$ cat src/rtl/link_tx_unit.sv
// Flit and label types, plus the transmit end of an on/off-controlled link:
// a staging FIFO drained only while the registered downstream on_off reads "on".
package link_pkg;
    typedef enum logic [1:0] {
        HEAD     = 2'd0,
        BODY     = 2'd1,
        TAIL     = 2'd2,
        HEADTAIL = 2'd3
    } flit_label_t;

    typedef struct packed {
        flit_label_t flit_label;
        logic [2:0]  x_dest;
        logic [2:0]  y_dest;
        logic [7:0]  payload;
    } flit_novc_t;
endpackage

// Purpose: stage upstream flits and forward them downstream under on/off control, checking framing.
// Latency: 2 cycles from accept to valid_o when on_q is already 1; 1 flit/cycle sustained.
// Backpressure: ready_o drops when the FIFO is full; off reaches valid_o after <=2 further pulses.
module link_tx_unit
    import link_pkg::*;
#(
    parameter int STAGE_DEPTH = 4,
    parameter int CNT_WIDTH   = 16
) (
    input  logic                 clk,
    input  logic                 rst,
    input  flit_novc_t           data_i,
    input  logic                 valid_i,
    output logic                 ready_o,
    input  logic                 on_off_i,
    output flit_novc_t           data_o,
    output logic                 valid_o,
    output logic                 error_o,
    output logic                 is_idle_o,
    output logic [CNT_WIDTH-1:0] flit_cnt_o
);
    localparam int AW = (STAGE_DEPTH > 1) ? $clog2(STAGE_DEPTH) : 1;
    localparam int CW = $clog2(STAGE_DEPTH) + 1;

    typedef enum logic {IDLE, PACKET} chk_state_t;

    flit_novc_t    mem [STAGE_DEPTH];
    logic [AW-1:0] wr_ptr;
    logic [AW-1:0] rd_ptr;
    logic [CW-1:0] count;
    logic          on_q;
    chk_state_t    state;
    logic          push;
    logic          send;

    assign ready_o   = (count != CW'(STAGE_DEPTH));
    assign push      = valid_i & ready_o;
    assign send      = on_q & (count != '0);
    assign is_idle_o = (count == '0) & ~valid_o & (state == IDLE);

    // Storage is not reset; only the pointers and count define what is valid.
    always_ff @(posedge clk) begin
        if (push) begin
            mem[wr_ptr] <= data_i;
        end
    end

    always_ff @(posedge clk) begin
        if (!rst) begin
            wr_ptr     <= '0;
            rd_ptr     <= '0;
            count      <= '0;
            on_q       <= 1'b0;
            valid_o    <= 1'b0;
            data_o     <= '0;
            error_o    <= 1'b0;
            flit_cnt_o <= '0;
            state      <= IDLE;
        end else begin
            on_q    <= on_off_i;
            valid_o <= send;

            if (push) begin
                wr_ptr <= wr_ptr + AW'(1);
            end
            if (send) begin
                rd_ptr     <= rd_ptr + AW'(1);
                data_o     <= mem[rd_ptr];
                flit_cnt_o <= flit_cnt_o + CNT_WIDTH'(1);
            end
            case ({push, send})
                2'b10:   count <= count + CW'(1);
                2'b01:   count <= count - CW'(1);
                default: count <= count;
            endcase

            // Framing is judged on accepted flits; offending flits still go out unchanged.
            if (push) begin
                case (state)
                    IDLE: begin
                        case (data_i.flit_label)
                            HEAD:     state <= PACKET;
                            HEADTAIL: state <= IDLE;
                            default:  error_o <= 1'b1;
                        endcase
                    end
                    PACKET: begin
                        case (data_i.flit_label)
                            BODY:    state <= PACKET;
                            TAIL:    state <= IDLE;
                            HEAD:    error_o <= 1'b1;
                            default: begin
                                error_o <= 1'b1;
                                state   <= IDLE;
                            end
                        endcase
                    end
                    default: state <= IDLE;
                endcase
            end
        end
    end
endmodule

$ cat config.mk
export PLATFORM = ihp-sg13g2
export DESIGN_NAME = link_tx_unit
export DESIGN_NICKNAME = d
export VERILOG_FILES = /design/src/rtl/link_tx_unit.sv
export SDC_FILE = /design/constraint.sdc
export NUM_CORES = 1
export LEC_CHECK = 0
export BUFFER_PORTS_ARGS = -buffer_cell sg13g2_buf_2
export CAP_MARGIN = 20
export CORE_ASPECT_RATIO = 1.75
export CORE_MARGIN = 20
export CORE_UTILIZATION = 49
export DETAILED_ROUTE_END_ITERATION = 8
export PLACE_DENSITY = 0.7
export REMOVE_ABC_BUFFERS = 1
export SLEW_MARGIN = 0
export SYNTH_ARGS = -nofsm -noshare
export SYNTH_HDL_FRONTEND = slang
export SYNTH_SLANG_ARGS = --single-unit
$ cat constraint.sdc
create_clock -name clk -period 2.8 [get_ports clk]
set_input_delay 0 -clock clk [delete_from_list [all_inputs] [get_ports clk]]
set_output_delay 0 -clock clk [all_outputs]
set_load 0.01 [all_outputs]
$ cat ihp-sg13g2_excerpts/config.mk
# Excerpt of ihp-sg13g2/config.mk
# A value set with ?= is a default, which the design's own settings replace.
export DONT_USE_CELLS += \
sg13g2_lgcp_1 \
sg13g2_sighold \
sg13g2_slgcp_1 \
sg13g2_dfrbp_2
export IO_PLACER_V ?= Metal2
export IO_PLACER_H ?= Metal3
export CORE_MARGIN ?= 17.5
export PLACE_DENSITY ?= 0.65
export MIN_ROUTING_LAYER    ?= Metal2
export MAX_ROUTING_LAYER    ?= Metal5
$ cat ihp-sg13g2_excerpts/tech.lef
# Excerpt of ihp-sg13g2/lef/sg13g2_tech.lef
LAYER Metal2
  TYPE ROUTING ;
  DIRECTION VERTICAL ;
  PITCH 0.48 ;
  WIDTH 0.20 ;
END Metal2
LAYER Metal3
  TYPE ROUTING ;
  DIRECTION HORIZONTAL ;
  PITCH 0.42 ;
  WIDTH 0.20 ;
END Metal3
LAYER Metal4
  TYPE ROUTING ;
  DIRECTION VERTICAL ;
  PITCH 0.48 ;
  WIDTH 0.20 ;
END Metal4
LAYER Metal5
  TYPE ROUTING ;
  DIRECTION HORIZONTAL ;
  PITCH 0.42 ;
  WIDTH 0.20 ;
END Metal5
# Excerpt of ihp-sg13g2/lef/sg13g2_stdcell.lef
SITE CoreSite
  CLASS CORE ;
  SIZE 0.48 BY 3.78 ;
END CoreSite
$ cat ihp-sg13g2_excerpts/setRC.tcl
# Excerpt of ihp-sg13g2/setRC.tcl
# kohm/um and pF/um, for estimates until the routed wires are extracted.
set_layer_rc -layer Metal2 -resistance 2.53519E-03 -capacitance 1.69121E-04
set_layer_rc -layer Metal3 -resistance 1.54329E-03 -capacitance 1.82832E-04
set_layer_rc -layer Metal4 -resistance 6.31424E-04 -capacitance 1.66454E-04
set_layer_rc -layer Metal5 -resistance 6.84051E-04 -capacitance 8.57431E-05
set_wire_rc -signal -resistance 2.07259E-03 -capacitance 1.73072E-04
set_wire_rc -clock -resistance 2.48603E-03 -capacitance 1.44812E-04
$ cat ihp-sg13g2_excerpts/cells.lib
/* Excerpt of the cell library that the flow read, with its values unchanged. It holds, for a
   selection of cell families, the type with the most instances after synthesis (run 1). Some cells
   of the worst setup path after synthesis (run 1) are included. Some of that path's arcs have their
   delay table, in full. Everything else is left out. */
/* ihp-sg13g2/lib/sg13g2_stdcell_typ_1p20V_25C.lib */
library (sg13g2_stdcell_typ_1p20V_25C) {
  delay_model : table_lookup;
  capacitive_load_unit (1,pf);
  leakage_power_unit : "1pW";
  time_unit : "1ns";
  voltage_unit : "1V";
  nom_temperature : 25;
  nom_voltage : 1.2;
  operating_conditions (sg13g2_stdcell_typ_1p20V_25C) {
    process : 1;
    temperature : 25;
    voltage : 1.2;
  }
  lu_table_template (TIMING_DELAY_7x7ds1) {
    variable_1 : input_net_transition;
    variable_2 : total_output_net_capacitance;
  }
  cell (sg13g2_a21oi_1) {
    area : 9.072;
    cell_leakage_power : 114.477;
    pin (Y) {
      direction : "output";
      function : "!((A1*A2)+B1)";
      max_capacitance : 0.3;
    }
    pin (A1) {
      direction : "input";
      capacitance : 0.00301392;
    }
    pin (A2) {
      direction : "input";
      capacitance : 0.00304949;
    }
    pin (B1) {
      direction : "input";
      capacitance : 0.00287829;
    }
  }
  cell (sg13g2_dfrbpq_1) {
    area : 48.9888;
    cell_leakage_power : 510.516;
    pin (Q) {
      direction : "output";
      function : "IQ";
      max_capacitance : 0.3;
      timing () {
        related_pin : "CLK";
        timing_sense : non_unate;
        timing_type : rising_edge;
        cell_rise (TIMING_DELAY_7x7ds1) {
          index_1 ("0.0186, 0.0966, 0.174, 0.3294, 0.6408, 1.263, 2.5074");
          index_2 ("0.001, 0.0234, 0.039, 0.0648, 0.108, 0.18, 0.3");
          values ( \
            "0.156312, 0.221556, 0.264872, 0.336742, 0.456284, 0.655461, 0.98727", \
            "0.193883, 0.259702, 0.303134, 0.374646, 0.494267, 0.693571, 1.02603", \
            "0.219552, 0.28525, 0.328671, 0.400172, 0.519756, 0.718981, 1.05283", \
            "0.258003, 0.323679, 0.367198, 0.438686, 0.558207, 0.75734, 1.0894", \
            "0.313349, 0.378983, 0.422406, 0.494019, 0.613563, 0.812697, 1.14462", \
            "0.389671, 0.455303, 0.498808, 0.570266, 0.689911, 0.889149, 1.22102", \
            "0.492522, 0.55849, 0.601935, 0.673454, 0.793027, 0.992345, 1.32417" \
          );
        }
      }
    }
    pin (CLK) {
      direction : "input";
      capacitance : 0.00276968;
    }
    pin (D) {
      direction : "input";
      capacitance : 0.00141962;
    }
    pin (RESET_B) {
      direction : "input";
      capacitance : 0.00508666;
    }
    ff (IQ,IQN) {
      clear : "RESET_B'";
      clocked_on : "CLK";
      next_state : "D";
    }
  }
  cell (sg13g2_mux2_1) {
    area : 18.144;
    cell_leakage_power : 246.339;
    pin (X) {
      direction : "output";
      function : "(!S*A0)+(S*A1)";
      max_capacitance : 0.3;
    }
    pin (A0) {
      direction : "input";
      capacitance : 0.00278055;
    }
    pin (A1) {
      direction : "input";
      capacitance : 0.00288461;
    }
    pin (S) {
      direction : "input";
      capacitance : 0.00505031;
    }
  }
  cell (sg13g2_nand2_1) {
    area : 7.2576;
    cell_leakage_power : 81.2456;
    pin (Y) {
      direction : "output";
      function : "!(A*B)";
      max_capacitance : 0.3;
    }
    pin (A) {
      direction : "input";
      capacitance : 0.00288593;
    }
    pin (B) {
      direction : "input";
      capacitance : 0.00297812;
    }
  }
  cell (sg13g2_or3_1) {
    area : 12.7008;
    pin (X) {
      direction : "output";
      function : "(A+B+C)";
      max_capacitance : 0.3;
      timing () {
        related_pin : "A";
        timing_sense : positive_unate;
        timing_type : combinational;
        cell_rise (TIMING_DELAY_7x7ds1) {
          index_1 ("0.0186, 0.0966, 0.174, 0.3294, 0.6408, 1.263, 2.5074");
          index_2 ("0.001, 0.0234, 0.039, 0.0648, 0.108, 0.18, 0.3");
          values ( \
            "0.0645564, 0.132197, 0.175907, 0.247575, 0.367481, 0.566365, 0.897842", \
            "0.105442, 0.173477, 0.217147, 0.288899, 0.408647, 0.608101, 0.939378", \
            "0.133239, 0.202366, 0.245998, 0.317735, 0.437532, 0.636829, 0.968314", \
            "0.174046, 0.245745, 0.289029, 0.360503, 0.480099, 0.67908, 1.01067", \
            "0.231771, 0.310101, 0.353214, 0.424589, 0.543907, 0.742666, 1.07424", \
            "0.308918, 0.400592, 0.444142, 0.51498, 0.633435, 0.831727, 1.16281", \
            "0.411124, 0.523262, 0.569597, 0.641246, 0.760746, 0.959053, 1.28954" \
          );
        }
      }
    }
    pin (A) {
      direction : "input";
      capacitance : 0.00259423;
    }
    pin (B) {
      direction : "input";
      capacitance : 0.00252763;
    }
    pin (C) {
      direction : "input";
      capacitance : 0.00240308;
    }
  }
}
# The excerpt's cells in the synthesized netlist (run 1)
synth_cells_by_type:
  columns: ["cell_type", "count", "area_um2"]
  rows:
  - ["dfrbpq_1", 107, 5241.8]
  - ["mux2_1", 70, 1270.1]
  - ["a21oi_1", 25, 226.8]
  - ["nand2_1", 25, 181.4]
  - ["or3_1", 2, 25.4]
  - ["other types (30)", 157, 2211.7]
  - ["all cells", 386, 9157.2]

# Cell delays on the worst setup path before layout (run 1)
# No wires, ideal clock.
synth_path_start:
  kind: "reg2reg"
  launch_clk_at_ns: 0.0000
synth_arcs:
  columns: ["cell_type", "pins", "edges", "input_transition_ns", "fanout", "output_load_pF", "arc_delay_ns"]
  rows:
  - ["dfrbpq_1", "CLK->Q", "rise->rise", 0.0000, 1, 0.0087, 0.1698]
  - ["buf_8", "A->X", "rise->rise", 0.0467, 8, 0.0254, 0.0791]
  - ["or3_1", "A->X", "rise->rise", 0.0274, 1, 0.0039, 0.0778]
  - ["buf_4", "A->X", "rise->rise", 0.0285, 7, 0.0203, 0.0920]
  - ["nand3_1", "B->Y", "rise->fall", 0.0378, 1, 0.0036, 0.0753]
  - ["buf_4", "A->X", "fall->fall", 0.0605, 5, 0.0249, 0.0992]
  - ["buf_8", "A->X", "fall->fall", 0.0350, 10, 0.0403, 0.0847]
  - ["nor3_2", "A->Y", "fall->rise", 0.0310, 1, 0.0051, 0.0922]
  - ["mux2_1", "S->X", "rise->fall", 0.0929, 1, 0.0014, 0.1717]
synth_path_end:
  arrival_time_ns: 0.9418
  required_time_ns: 2.6782
  setup_slack_ns: 1.7364

==> results of run 1 <==
-- power by group through the flow --
stage	Clock [uW]	Combinational, uW	Sequential [uW]
5_1_grt	1370	420	2590
2_1_floorplan	0	275	2550
4_1_cts	1320	383	2570
6_report	1290	380	2570
3_5_place_dp	0	361	2590
3_3_place_gp	0	353	2580
-- layer usage --
| metal | share of wire [%] | up-vias | global-route usage [%] |
|---|---|---|---|
| Metal1 | - | 1769 | - |
| Metal2 | 57 | 1515 | 18.6 |
| Metal3 | 41 | 60 | 9.97 |
| Metal4 | 2.7 | 0 | 0.0581 |
| Metal5 | 0 | - | 0 |
-- synth_stat cells --
cell type  number  area share, %
a21o_1          1           0.14
a21oi_1        25            2.5
a21oi_2         1           0.16
a221oi_1        1           0.16
a22oi_1         2           0.24
and2_1          7           0.69
and4_1          6           0.95
buf_1           8           0.63
buf_16          1           0.50
buf_2           6           0.59
buf_4           9            1.4
buf_8           8            2.1
dfrbpq_1      107             57
inv_1           7           0.42
mux2_1         70             14
mux4_1         16            6.7
nand2_1        25            2.0
nand2b_1        2           0.20
nand3_1        22            2.2
nand3b_1        2           0.28
nand4_1         5           0.59
nor2_1         20            1.6
nor2_2          1           0.12
nor2b_1         2           0.20
nor3_1          2           0.20
nor3_2          3           0.53
nor4_1          1           0.12
nor4_2          2           0.48
o21ai_1         5           0.50
or2_1           1          0.099
or3_1           2           0.28
or4_1           2           0.32
tiehi           1          0.079
xnor2_1         3           0.48
xor2_1         10            1.6
-- sequential cells by signal, summed over array words and instances (netlist names) --
register	cells
count	3
data_o	16
error_o	1
flit_cnt_o	16
mem	64
on_q	1
rd_ptr	2
state	1
valid_o	1
wr_ptr	2
-- critical path, cell delays in order (launching register included) --
cell      delay (ns)
dfrbpq_1        0.26
nor2_2          0.09
a21oi_2         0.17
nand3b_1        0.33
buf_1           0.21
buf_1           0.21
mux2_1          0.18
-- kinds of logic after synthesis --
kind of cell | count (synthesis)
other | 1
buffers and inverters | 39
flip-flops | 107
XOR/XNOR | 13
AND/OR/NAND/NOR | 105
multiplexers | 86
AO/OA/AOI/OAI | 35
-- stage by stage --
step | utilization, % | hold WS [ns] | setup WS [ns] | total power, uW
after floorplan | - | 0.0864 | 1.15 | 2830
after global placement | 55.7 | 0.171 | 1.27 | 2930
after detailed placement | 55.7 | 0.165 | 1.22 | 2950
after CTS | 61.7 | 0.0450 | 1.23 | 4270
after global routing | 61.7 | 0.0771 | 1.12 | 4380
final | 61.7 | 0.0579 | 1.23 | 4240
-- worst max-delay path by stage --
| stage | startpoint | to | depth (start not counted) |
|---|---|---|---|
| floorplan | count[0]$_SDFFE_PN0P_ | mem[0][0]$_DFFE_PP_ | 4 |
| finish | count[0]$_SDFFE_PN0P_ | mem[1][2]$_DFFE_PP_ | 6 |
| CTS | count[0]$_SDFFE_PN0P_ | mem[1][2]$_DFFE_PP_ | 6 |
| detailed placement | count[0]$_SDFFE_PN0P_ | mem[1][0]$_DFFE_PP_ | 6 |
| global route | count[0]$_SDFFE_PN0P_ | mem[1][2]$_DFFE_PP_ | 6 |
| global placement | count[0]$_SDFFE_PN0P_ | mem[1][0]$_DFFE_PP_ | 6 |
-- cell type report --
| class | instances | area [sq um] |
|---|---|---|
| timing repair buffer | 104 | 1040 |
| multi-input combinational | 239 | 3390 |
| clock inverter | 5 | 27.2 |
| clock buffer | 17 | 749 |
| tie | 107 | 777 |
| inverter | 7 | 38.1 |
| fill | 889 | 6990 |
| sequential | 107 | 5240 |
-- repair_timing --
item / in CTS / in global routing
endpoints found under the hold margin: 67 / 0
gates resized for setup: 0 / 0
hold buffers: 20 / 0
==> impl_results.md, run 1 <==
- Internal power: about 3600 uW
- Ys Warns: 1
- Post-synthesis simple-gate area fraction: 10.8%
- Drt initial violations: ~130
- Main combinational cell family by area after synthesis: multiplexers
- Initial core utilization: about half
- Synth unique cells: 35
- Critical path class: flop to flop
- Commonest non-fill, non-tap cells in the layout: dfrbpq_1, tiehi, mux2_1, buf_2, buf_1
- Vias: 3344
- Placed cell areas: 0.0102 sq mm
- Share of total power in combinational logic: ~9%
- CTS Buf Count: 17
- Routability Congestion: between 0.4 and 0.5
- I/O pins: 56
- Startpoint types: flop
- Cell area after synthesis: 0.00916 sq mm
- Switching share of power: 16.0%
- Root Buffer: buf_8
- Yosys reg bits: about 110
- Count of final hold-check violations: 0
- R2r setup slk: 1.23 ns
- RSZ-0062 raised after global routing: false
- Failing checks: max-fanout violations
- Fmax: 636 MHz
- Max transition margin: 86.3%
- P_leak: 0.512 uW
- Final period utilization: 56.2%
- Gr usage total: 6.93%
- Xor and xnor area share after synthesis: 2.06%
- Mux share of post-synthesis cell area: 20.5%
- Fin nets: 603
- Max-fanout violation count: 1
- CTS sink cnt: 107
- Peak supply drop: 7250 uV
- Hold Path Class: primary input to flop
- H-tree Lvls: 4
- Post-CTS Setup Bufs: 0
- Hold Crit Depth: 4
- R2R depth: 6
- Total wire length: 15300 um
- Slew @ Worst Pin: 0.344 ns
- Clock Power Share: 30.5%
- First-pass GRT wire length: 24100 um
- I/O Buffers: 55
- Vias in the first global route: 3551
- Die height: 221 um
- Area growth syn-to-layout: 23.0%
- Sequential share of the synthesized area: between 50% and 60%
- CTS tree: done
- Largest net degree at the start of global routing: 17
- Metal4 wire len: 406 um
- Pre-antenna DRT Iters: 4
- Tap cells: 0
- Post-layout min period: between 1.5 and 2 ns
- Routed Antenna Nets: 0
- Wire per inst: 26.1 um
- Die Width: 143 um
- Worst Skew: between 0.008 and 0.009 ns
- Initial antenna violation count: 0
- Setup violators final: 0
- Deepest clock path buffer count: 2
- Startpoint of the worst hold path: valid_i
- Total grt overflow: 0
- Placed Cells: 544
- Endpoint class of the critical path: flop
- Residual DRC: 0
- Post-synthesis compound-gate area fraction: under 10%
- Sequential Power Share: 60.6%
- P_sw: 677 uW
- Slew Limit Fails: 0
- FF-to-FF End: mem[1][2]$_DFFE_PP_
- Mapped Cells: 386
- Outcome: complete, but fails checks
- Mapped Avg Cell Area: between 20 and 25 sq um
- Max FO, Critical Path: 8
- DIE AREA: 0.0317 sq mm
- Clock transition at path regs: 0.03 ns
- Pwr Density: 376 mW/mm^2
- Core box area: approximately 0.018 sq mm
- Drt via density: 5.71
- Share of cells above drive strength 1: 13.5%
- Diode count: 0
- Max_cap viols: 0
- Routed wl Metal3: between 6000 and 7000 um
- Required time of the critical path: just under 3 ns
- Cell Rows: 47
- R2R Path Start: count[0]$_SDFFE_PN0P_
- Metal2 wire length: around 8700 um
- DP HPWL: 11600 um
- Clock Latency Late Sink: 0.30 ns
- Hold Path End: count[2]$_SDFFE_PN0P_
- Non-filler cells, final: 586
- Setup TNS: 0 ns
- Final Cell Area: 0.0113 sq mm
- Worst EP arrival: 1.75 ns
Power figures use the tool's default switching activity.
==> inputs of run 2 (changes only) <==
ABC_AREA = 1   (was unset)
PLACE_DENSITY = 0.74   (was 0.7)
clock period = 1.4 ns   (was 2.8 ns; I/O delays follow)
==> run 2 against run 1 <==
Effect of this change:
- the flow still finishes with violations (max-fanout violations)
- via count increased by 21%
- critical path depth increased by 3
- flip-flop and latch count unchanged
- clock skew decreased by 0.0057 ns
- maximum frequency increased by 13%
- clock-buffer cell count unchanged
- critical endpoint is now flit_cnt_o[14]$_SDFFE_PN0P_
- largest cell class unchanged
- largest power group unchanged
==> impl_results.md, run 2 <==
- Synth unique cells: 22 (-37%)
- Tap cells: 0 (unchanged)
- R2R Path Start: count[0]$_SDFFE_PN0P_
- CTS Buf Count: 17 (unchanged)
- Share of cells above drive strength 1: 13.0% (-0.43 points)
- Drt initial violations: 259 (+100%)
- Hold Crit Depth: 5 (+1)
- Routability Congestion: 0.507 (+4.5%)
- Internal power: 7320 uW (+110%)
- I/O pins: 56 (unchanged)
- Mapped Cells: 518 (+34%)
- Largest register FFs: 64 (unchanged)
- Deepest clock path buffer count: 2 (unchanged)
- Post-synthesis compound-gate area fraction: 15.3% (+12 points)
- Startpoint types: flop
- Max_cap viols: 0 (unchanged)
- Cell Rows: 46 (-2.1%)
- Endpoint class of the critical path: flop
- DIE AREA: 0.0305 sq mm (-3.6%)
- Yosys reg bits: 107 (unchanged)
- P_sw: 1700 uW (+150%)
- Routed Antenna Nets: 0 (unchanged)
- Max FO, Critical Path: 5 (-3)
- Xor and xnor area share after synthesis: 0.333% (-1.7 points)
- Top cells by area, synth: dfrbpq_1, o21ai_1, nand2_1
- FF-to-FF End: flit_cnt_o[14]$_SDFFE_PN0P_
- Post-synthesis simple-gate area fraction: 14.7% (+3.9 points)
- Area leader, netlist: dfrbpq_1
- DP HPWL: 12600 um (+9.1%)
- Total wire length: 16400 um (+7.0%)
- Register Area: 0.00525 sq mm (+0.17%)
- Core box area: 0.0174 sq mm (-4.4%)
- Peak supply drop: 7250 uV (about the same)
- Final period utilization: 99.5% (+43 points)
- Filler cell count: 873 (-1.8%)
- Diode count: 0 (unchanged)
- Worst EP arrival: 1.57 ns (-0.18 ns)
- Most frequent cell after synthesis: dfrbpq_1
- Pre-antenna DRT Iters: 4 (unchanged)
- Worst hold slack: 0.0735 ns (+0.0156 ns)
- Required time of the critical path: 1.58 ns (-1.40 ns)
- Design Power: 9030 uW (+110%)
- Hold Path Class: primary input to flop
- R2r setup slk: 0.007 ns (-1.22 ns)
- CTS tree: done
- CTS sink cnt: 107 (unchanged)
- Gr usage total: 7.64% (+0.71 points)
- Critical path class: flop to flop
- Total grt overflow: 0 (unchanged)
- H-tree Lvls: 4 (unchanged)
- Sequential Power Share: 59.0% (-1.6 points)
- Mapped Avg Cell Area: 16.9 sq um (-29%)
- Vias in the first global route: 4232 (+19%)
- Largest net degree at the start of global routing: 17 (unchanged)
- Switching share of power: 18.9% (+2.9 points)
- Area growth syn-to-layout: 30.4%
- Final Cell Area: 0.0114 sq mm (+1.0%)
- Placed cell areas: 0.0102 sq mm (+0.64%)
- Largest regs: mem (64), data_o (16), flit_cnt_o (16)
- Synth cell count leaders: dfrbpq_1, o21ai_1, nand2_1
- Outcome: complete, but fails checks
- Share of total power in combinational logic: 12.5% (+3.5 points)
- Residual DRC: 0 (unchanged)
- Ys Warns: 1 (unchanged)
- Initial antenna violation count: 0 (unchanged)
- Clock transition at path regs: 0.03 ns (about the same)
- Failing checks: max-fanout violations
- Most common cell after layout, fill and taps aside: tiehi
- Slew @ Worst Pin: 0.215 ns (-0.130 ns)
- Sequential share of the synthesized area: 60.1% (+2.8 points)
- I/O Buffers: 55 (unchanged)
- Drt via density: 5.40 (-5.3%)
- Count of final hold-check violations: 0 (unchanged)
- Mux share of post-synthesis cell area: 3.33% (-17 points)
- Initial core utilization: 50.0% (-0.14 points)
- Main combinational cell family by area after synthesis: compound AO/OA/AOI/OAI gates
- R2R depth: 9 (+3)
- Synth top area share: 60.1% (+2.8 points)
- Commonest non-fill, non-tap cells in the layout: tiehi, dfrbpq_1, o21ai_1, nand2_1
- Worst Skew: 0.00237 ns (-0.00566 ns)
- Wire per inst: 21.8 um (-17%)
- Clock Power Share: 28.5% (-2.0 points)
- RSZ-0062 raised after global routing: true
- Largest Register: mem
- Ys flop type: dfrbpq_1
- Max transition margin: 91.4% (+5.2 points)
- Die Width: 141 um (-1.7%)
- Die height: 217 um (-1.9%)
- Pwr Density: 793 mW/mm^2 (+110%)
- Startpoint of the worst hold path: valid_i
- Root Buffer: buf_8
- Area of the multi-input gates: 0.00295 sq mm (-13%)
- Vias: 4059 (+21%)
- Cell area after synthesis: 0.00873 sq mm (-4.7%)
- P_leak: 0.447 uW (-13%)
- First-pass GRT wire length: 26500 um (+9.7%)
- Fmax: 718 MHz (+13%)
- Fin nets: 768 (+27%)
- Clock Latency Late Sink: 0.30 ns (about the same)
- Max-fanout violation count: 1 (unchanged)
- Slew Limit Fails: 0 (unchanged)
- Hold Path End: wr_ptr[1]$_SDFFE_PN0P_
- Setup violators final: 0 (unchanged)
- Post-layout min period: 1.39 ns (-0.180 ns)
-- run 2: cell families after synthesis --
kind of cell | after synthesis
xor gates and xnor gates | 2
DFF | 107
AOI/OAI and AO/OA | 143
buffers and inverters | 89
other | 1
muxes | 16
and+or+nand+nor | 160
-- run 2: cell type report --
type / count / area share (%)
Multi-Input combinational cell: 321 / 26.0
Inverter: 58 / 2.79
Clock inverter: 5 / 0.239
Timing Repair Buffer: 136 / 11.5
Clock buffer: 17 / 6.58
Tie cell: 107 / 6.82
Sequential cell: 107 / 46.1
-- run 2: metal layers --
metal	global-route usage (%)	routed length, um	share of wire, %
Metal2	21.6	9680	59
Metal3	10.2	6240	38
Metal4	0.0602	449	2.7
Metal5	0	0	0
-- run 2: timing repair --
| action | in CTS | in global routing |
|---|---|---|
| gates resized for setup | 4 | 5 |
| endpoints found under the setup margin | 3 | 31 |
| setup buffers | 6 | 2 |
| hold buffers | 19 | 0 |
| endpoints found under the hold margin | 68 | 0 |
| pin swaps | 7 | 6 |
-- run 2: power by group through the flow --
stage	Combinational [uW]	Clock, uW	Sequential, uW
floorplan	701	0	5310
global placement	1030	0	5330
detailed placement	1070	0	5360
CTS	1120	2610	5330
global route	1270	2710	5380
finish	1130	2570	5330
-- run 2: through the flow --
step	setup TNS, ns	utilization, %	worst slack [ns]	std cells
floorplan	-6.35	-	-0.348	593
global placement	0	58.6	0.0388	704
detailed placement	-0.0409	58.6	-0.0279	704
CTS	-0.0788	65.1	-0.0424	751
global route	-0.192	65.2	-0.0893	751
finish	0	65.2	0.00690	751
-- run 2: how the worst max path moves through the flow --
stage	from	depth (start not counted)	slack, ns	to
6_report	count[0]$_SDFFE_PN0P_	9	0.007	flit_cnt_o[14]$_SDFFE_PN0P_
5_1_grt	flit_cnt_o[2]$_SDFFE_PN0P_	9	-0.09	flit_cnt_o[14]$_SDFFE_PN0P_
4_1_cts	flit_cnt_o[2]$_SDFFE_PN0P_	9	-0.04	flit_cnt_o[14]$_SDFFE_PN0P_
3_5_place_dp	count[0]$_SDFFE_PN0P_	9	-0.03	flit_cnt_o[14]$_SDFFE_PN0P_
3_3_place_gp	flit_cnt_o[1]$_SDFFE_PN0P_	9	0.04	flit_cnt_o[15]$_SDFFE_PN0P_
2_1_floorplan	count[0]$_SDFFE_PN0P_	9	-0.35	flit_cnt_o[14]$_SDFFE_PN0P_
-- run 2: critical path: stages, from the launching register on --
cell and delay (ns):
dfrbpq_2 0.20, nor2_2 0.07, a21oi_2 0.10, nand4_1 0.22, nor3_2 0.14, nand3_1 0.14, nor3_2 0.18, and2_1 0.15
nor2_1 0.05, nor2_2 0.04
==> inputs of run 3 (changes only) <==
GPL_ROUTABILITY_DRIVEN = 0   (was unset)
SETUP_SLACK_MARGIN = 0.1   (was unset)
==> run 3 against run 2 <==
Effect of this change:
- the flow finishes with violations (max-fanout violations, negative setup slack)
- register-to-register slack worse by 0.02 ns
- clock power about the same
- cell count up 0.67%
- clock-buffer cell count unchanged
- flip-flop and latch count unchanged
- clock skew up 0.00084 ns
- hold slack worse by 0.054 ns
- critical endpoint is now flit_cnt_o[10]$_SDFFE_PN0P_
- via count up 1.6%
- maximum frequency down 1.7%
- power about the same
==> impl_results.md, run 3 (synthesized netlist as in run 2, its figures left out) <==
- Outcome: complete, but fails checks
- Failing checks: max-fanout violations, negative setup slack
- Clock transition at path regs: 0.03 ns (about the same)
- Max_cap viols: 0 (unchanged)
- Cell Rows: 46 (unchanged)
- Setup violators final: 1 (+1)
- CTS Buf Count: 17 (unchanged)
- Pwr Density: 786 mW/mm^2 (-0.87%)
- I/O pins: 56 (unchanged)
- CTS tree: done
- Slew Limit Fails: 0 (unchanged)
- Clock Latency Late Sink: 0.30 ns (about the same)
- DP HPWL: 12600 um (unchanged)
- Max FO, Critical Path: 5 (unchanged)
- Largest Register: mem
- Deepest clock path buffer count: 2 (unchanged)
- Final worst slack: -0.0173 ns (-0.0242 ns)
- Share of cells above drive strength 1: 14.7% (+1.6 points)
- Required time of the critical path: 1.56 ns (-0.02 ns)
- Largest net degree at the start of global routing: 17 (unchanged)
- Root Buffer: buf_8
- Initial core utilization: 50.0% (unchanged)
- Startpoint types: flop
- Initial antenna violation count: 0 (unchanged)
- Pre-antenna DRT Iters: 4 (unchanged)
- Fmax: 706 MHz (-1.7%)
- Fin nets: 773 (+0.65%)
- Die Width: 141 um (unchanged)
- H-tree Lvls: 4 (unchanged)
- Area growth syn-to-layout: 31.5%
- CTS sink cnt: 107 (unchanged)
- Worst Skew: 0.00321 ns (+0.000837 ns)
- Largest register FFs: 64 (unchanged)
- Wire per inst: 22.0 um (+0.73%)
- Metal2 wire length: 9490 um (-2.0%)
- Filler cell count: 862 (-1.3%)
- Largest regs: mem (64), data_o (16), flit_cnt_o (16)
- Metal4 wire len: 801 um (+78%)
- DIE AREA: 0.0305 sq mm (unchanged)
- Peak supply drop: 7250 uV (about the same)
- Critical path class: flop to flop
- Gr usage total: 7.64% (about the same)
- Max transition margin: 91.4% (about the same)
- Diode count: 0 (unchanged)
- Vias: 4125 (+1.6%)
- Count of final hold-check violations: 0 (unchanged)
- P_leak: 0.443 uW (-0.76%)
- First-pass GRT wire length: 26500 um (unchanged)
- Pre-CTS WS: -0.0279 ns (unchanged)
- Commonest non-fill, non-tap cells in the layout: tiehi, dfrbpq_1, o21ai_1, nand2_1, buf_2
- RSZ-0062 raised after global routing: true
- Residual DRC: 0 (unchanged)
- Max-fanout violation count: 1 (unchanged)
- I/O Buffers: 55 (unchanged)
- Tap cells: 0 (unchanged)
- Drt via density: 5.46 (+0.95%)
- Worst EP arrival: 1.57 ns (about the same)
- Final period utilization: 101% (+1.7 points)
- Endpoint class of the critical path: flop
- Setup TNS: -0.0173 ns (-0.0173 ns)
- Routed wl Metal3: 6310 um (+1.1%)
- Slew @ Worst Pin: 0.215 ns (+0.000612 ns)
- Post-layout min period: 1.42 ns (+0.0242 ns)
- Routed Antenna Nets: 0 (unchanged)
- Most common cell after layout, fill and taps aside: tiehi
- Total grt overflow: 0 (unchanged)
- Design Power: 9030 uW (about the same)
- Total wire length: 16600 um (+1.4%)
- Hold Path Class: primary input to flop
- Die height: 217 um (unchanged)
- Drt initial violations: 225 (-13%)
- Core box area: 0.0174 sq mm (unchanged)
- Vias in the first global route: 4230 (-0.047%)
## run 3: cell types whose count changed in the layout (fill, tap and decap cells not counted), sizes merged
cell	before	now
buf	134	139
## run 3: final timing paths
path	startpoint	endpoint	slack, ns	cells past startpoint
worst max register to register	count[0]$_SDFFE_PN0P_	flit_cnt_o[10]$_SDFFE_PN0P_	-0.02	12
worst max-delay path	count[0]$_SDFFE_PN0P_	flit_cnt_o[10]$_SDFFE_PN0P_	-0.02	12
worst min-delay path	valid_i	wr_ptr[1]$_SDFFE_PN0P_	0.02	5
worst min register to register	mem[2][0]$_DFFE_PP_	mem[2][0]$_DFFE_PP_	0.29	2
## run 3: critical path: stages, from the launching register on
cell,delay (ns)
dfrbpq_2,0.20
nor2_2,0.07
a21oi_2,0.09
nand4_1,0.22
nor3_2,0.12
buf_1,0.12
buf_1,0.07
buf_2,0.07
buf_8,0.07
nand2_2,0.05
inv_2,0.04
nor2_2,0.04
nor3_2,0.11
## run 3: timing repair
action / 4_1_cts / 5_1_grt
hold endpoints to repair: 68 / 0
endpoints found under the setup margin: 30 / 74
setup buffers: 6 / 5
pin swaps: 7 / 8
hold buffers: 19 / 0
gates resized for setup: 7 / 19
## run 3: power by group
part           switching (uW)  internal (uW)  total (uW)
registers                 238           5090        5330
logic                     612            517        1130
clock network             850           1720        2570
## run 3: layout make-up
class,instances,area (sq um),area share [%]
tie,107,777,6.76
inverter,58,325,2.83
multi-input combinational,321,2980,25.9
timing repair buffer,141,1380,12.0
clock buffer,17,749,6.53
clock inverter,5,27.2,0.237
sequential,107,5250,45.7
## run 3: metrics by stage
step	util [%]	hold slack, ns	std cells	instance area [sq um]
2_1_floorplan	-	0.0794	593	9270
3_3_place_gp	58.6	0.148	704	10200
3_5_place_dp	58.6	0.150	704	10200
4_1_cts	65.2	0.0555	751	11400
5_1_grt	65.8	0.0433	756	11500
6_report	65.8	0.0196	756	11500
## run 3: routing by layer
metal / up-vias / GRT usage [%] / part of all wire (%)
Metal5: - / 0 / 0
Metal3: 100 / 10.2 / 38
Metal1: 2161 / - / -
Metal2: 1864 / 21.6 / 57
Metal4: 0 / 0.0602 / 4.8
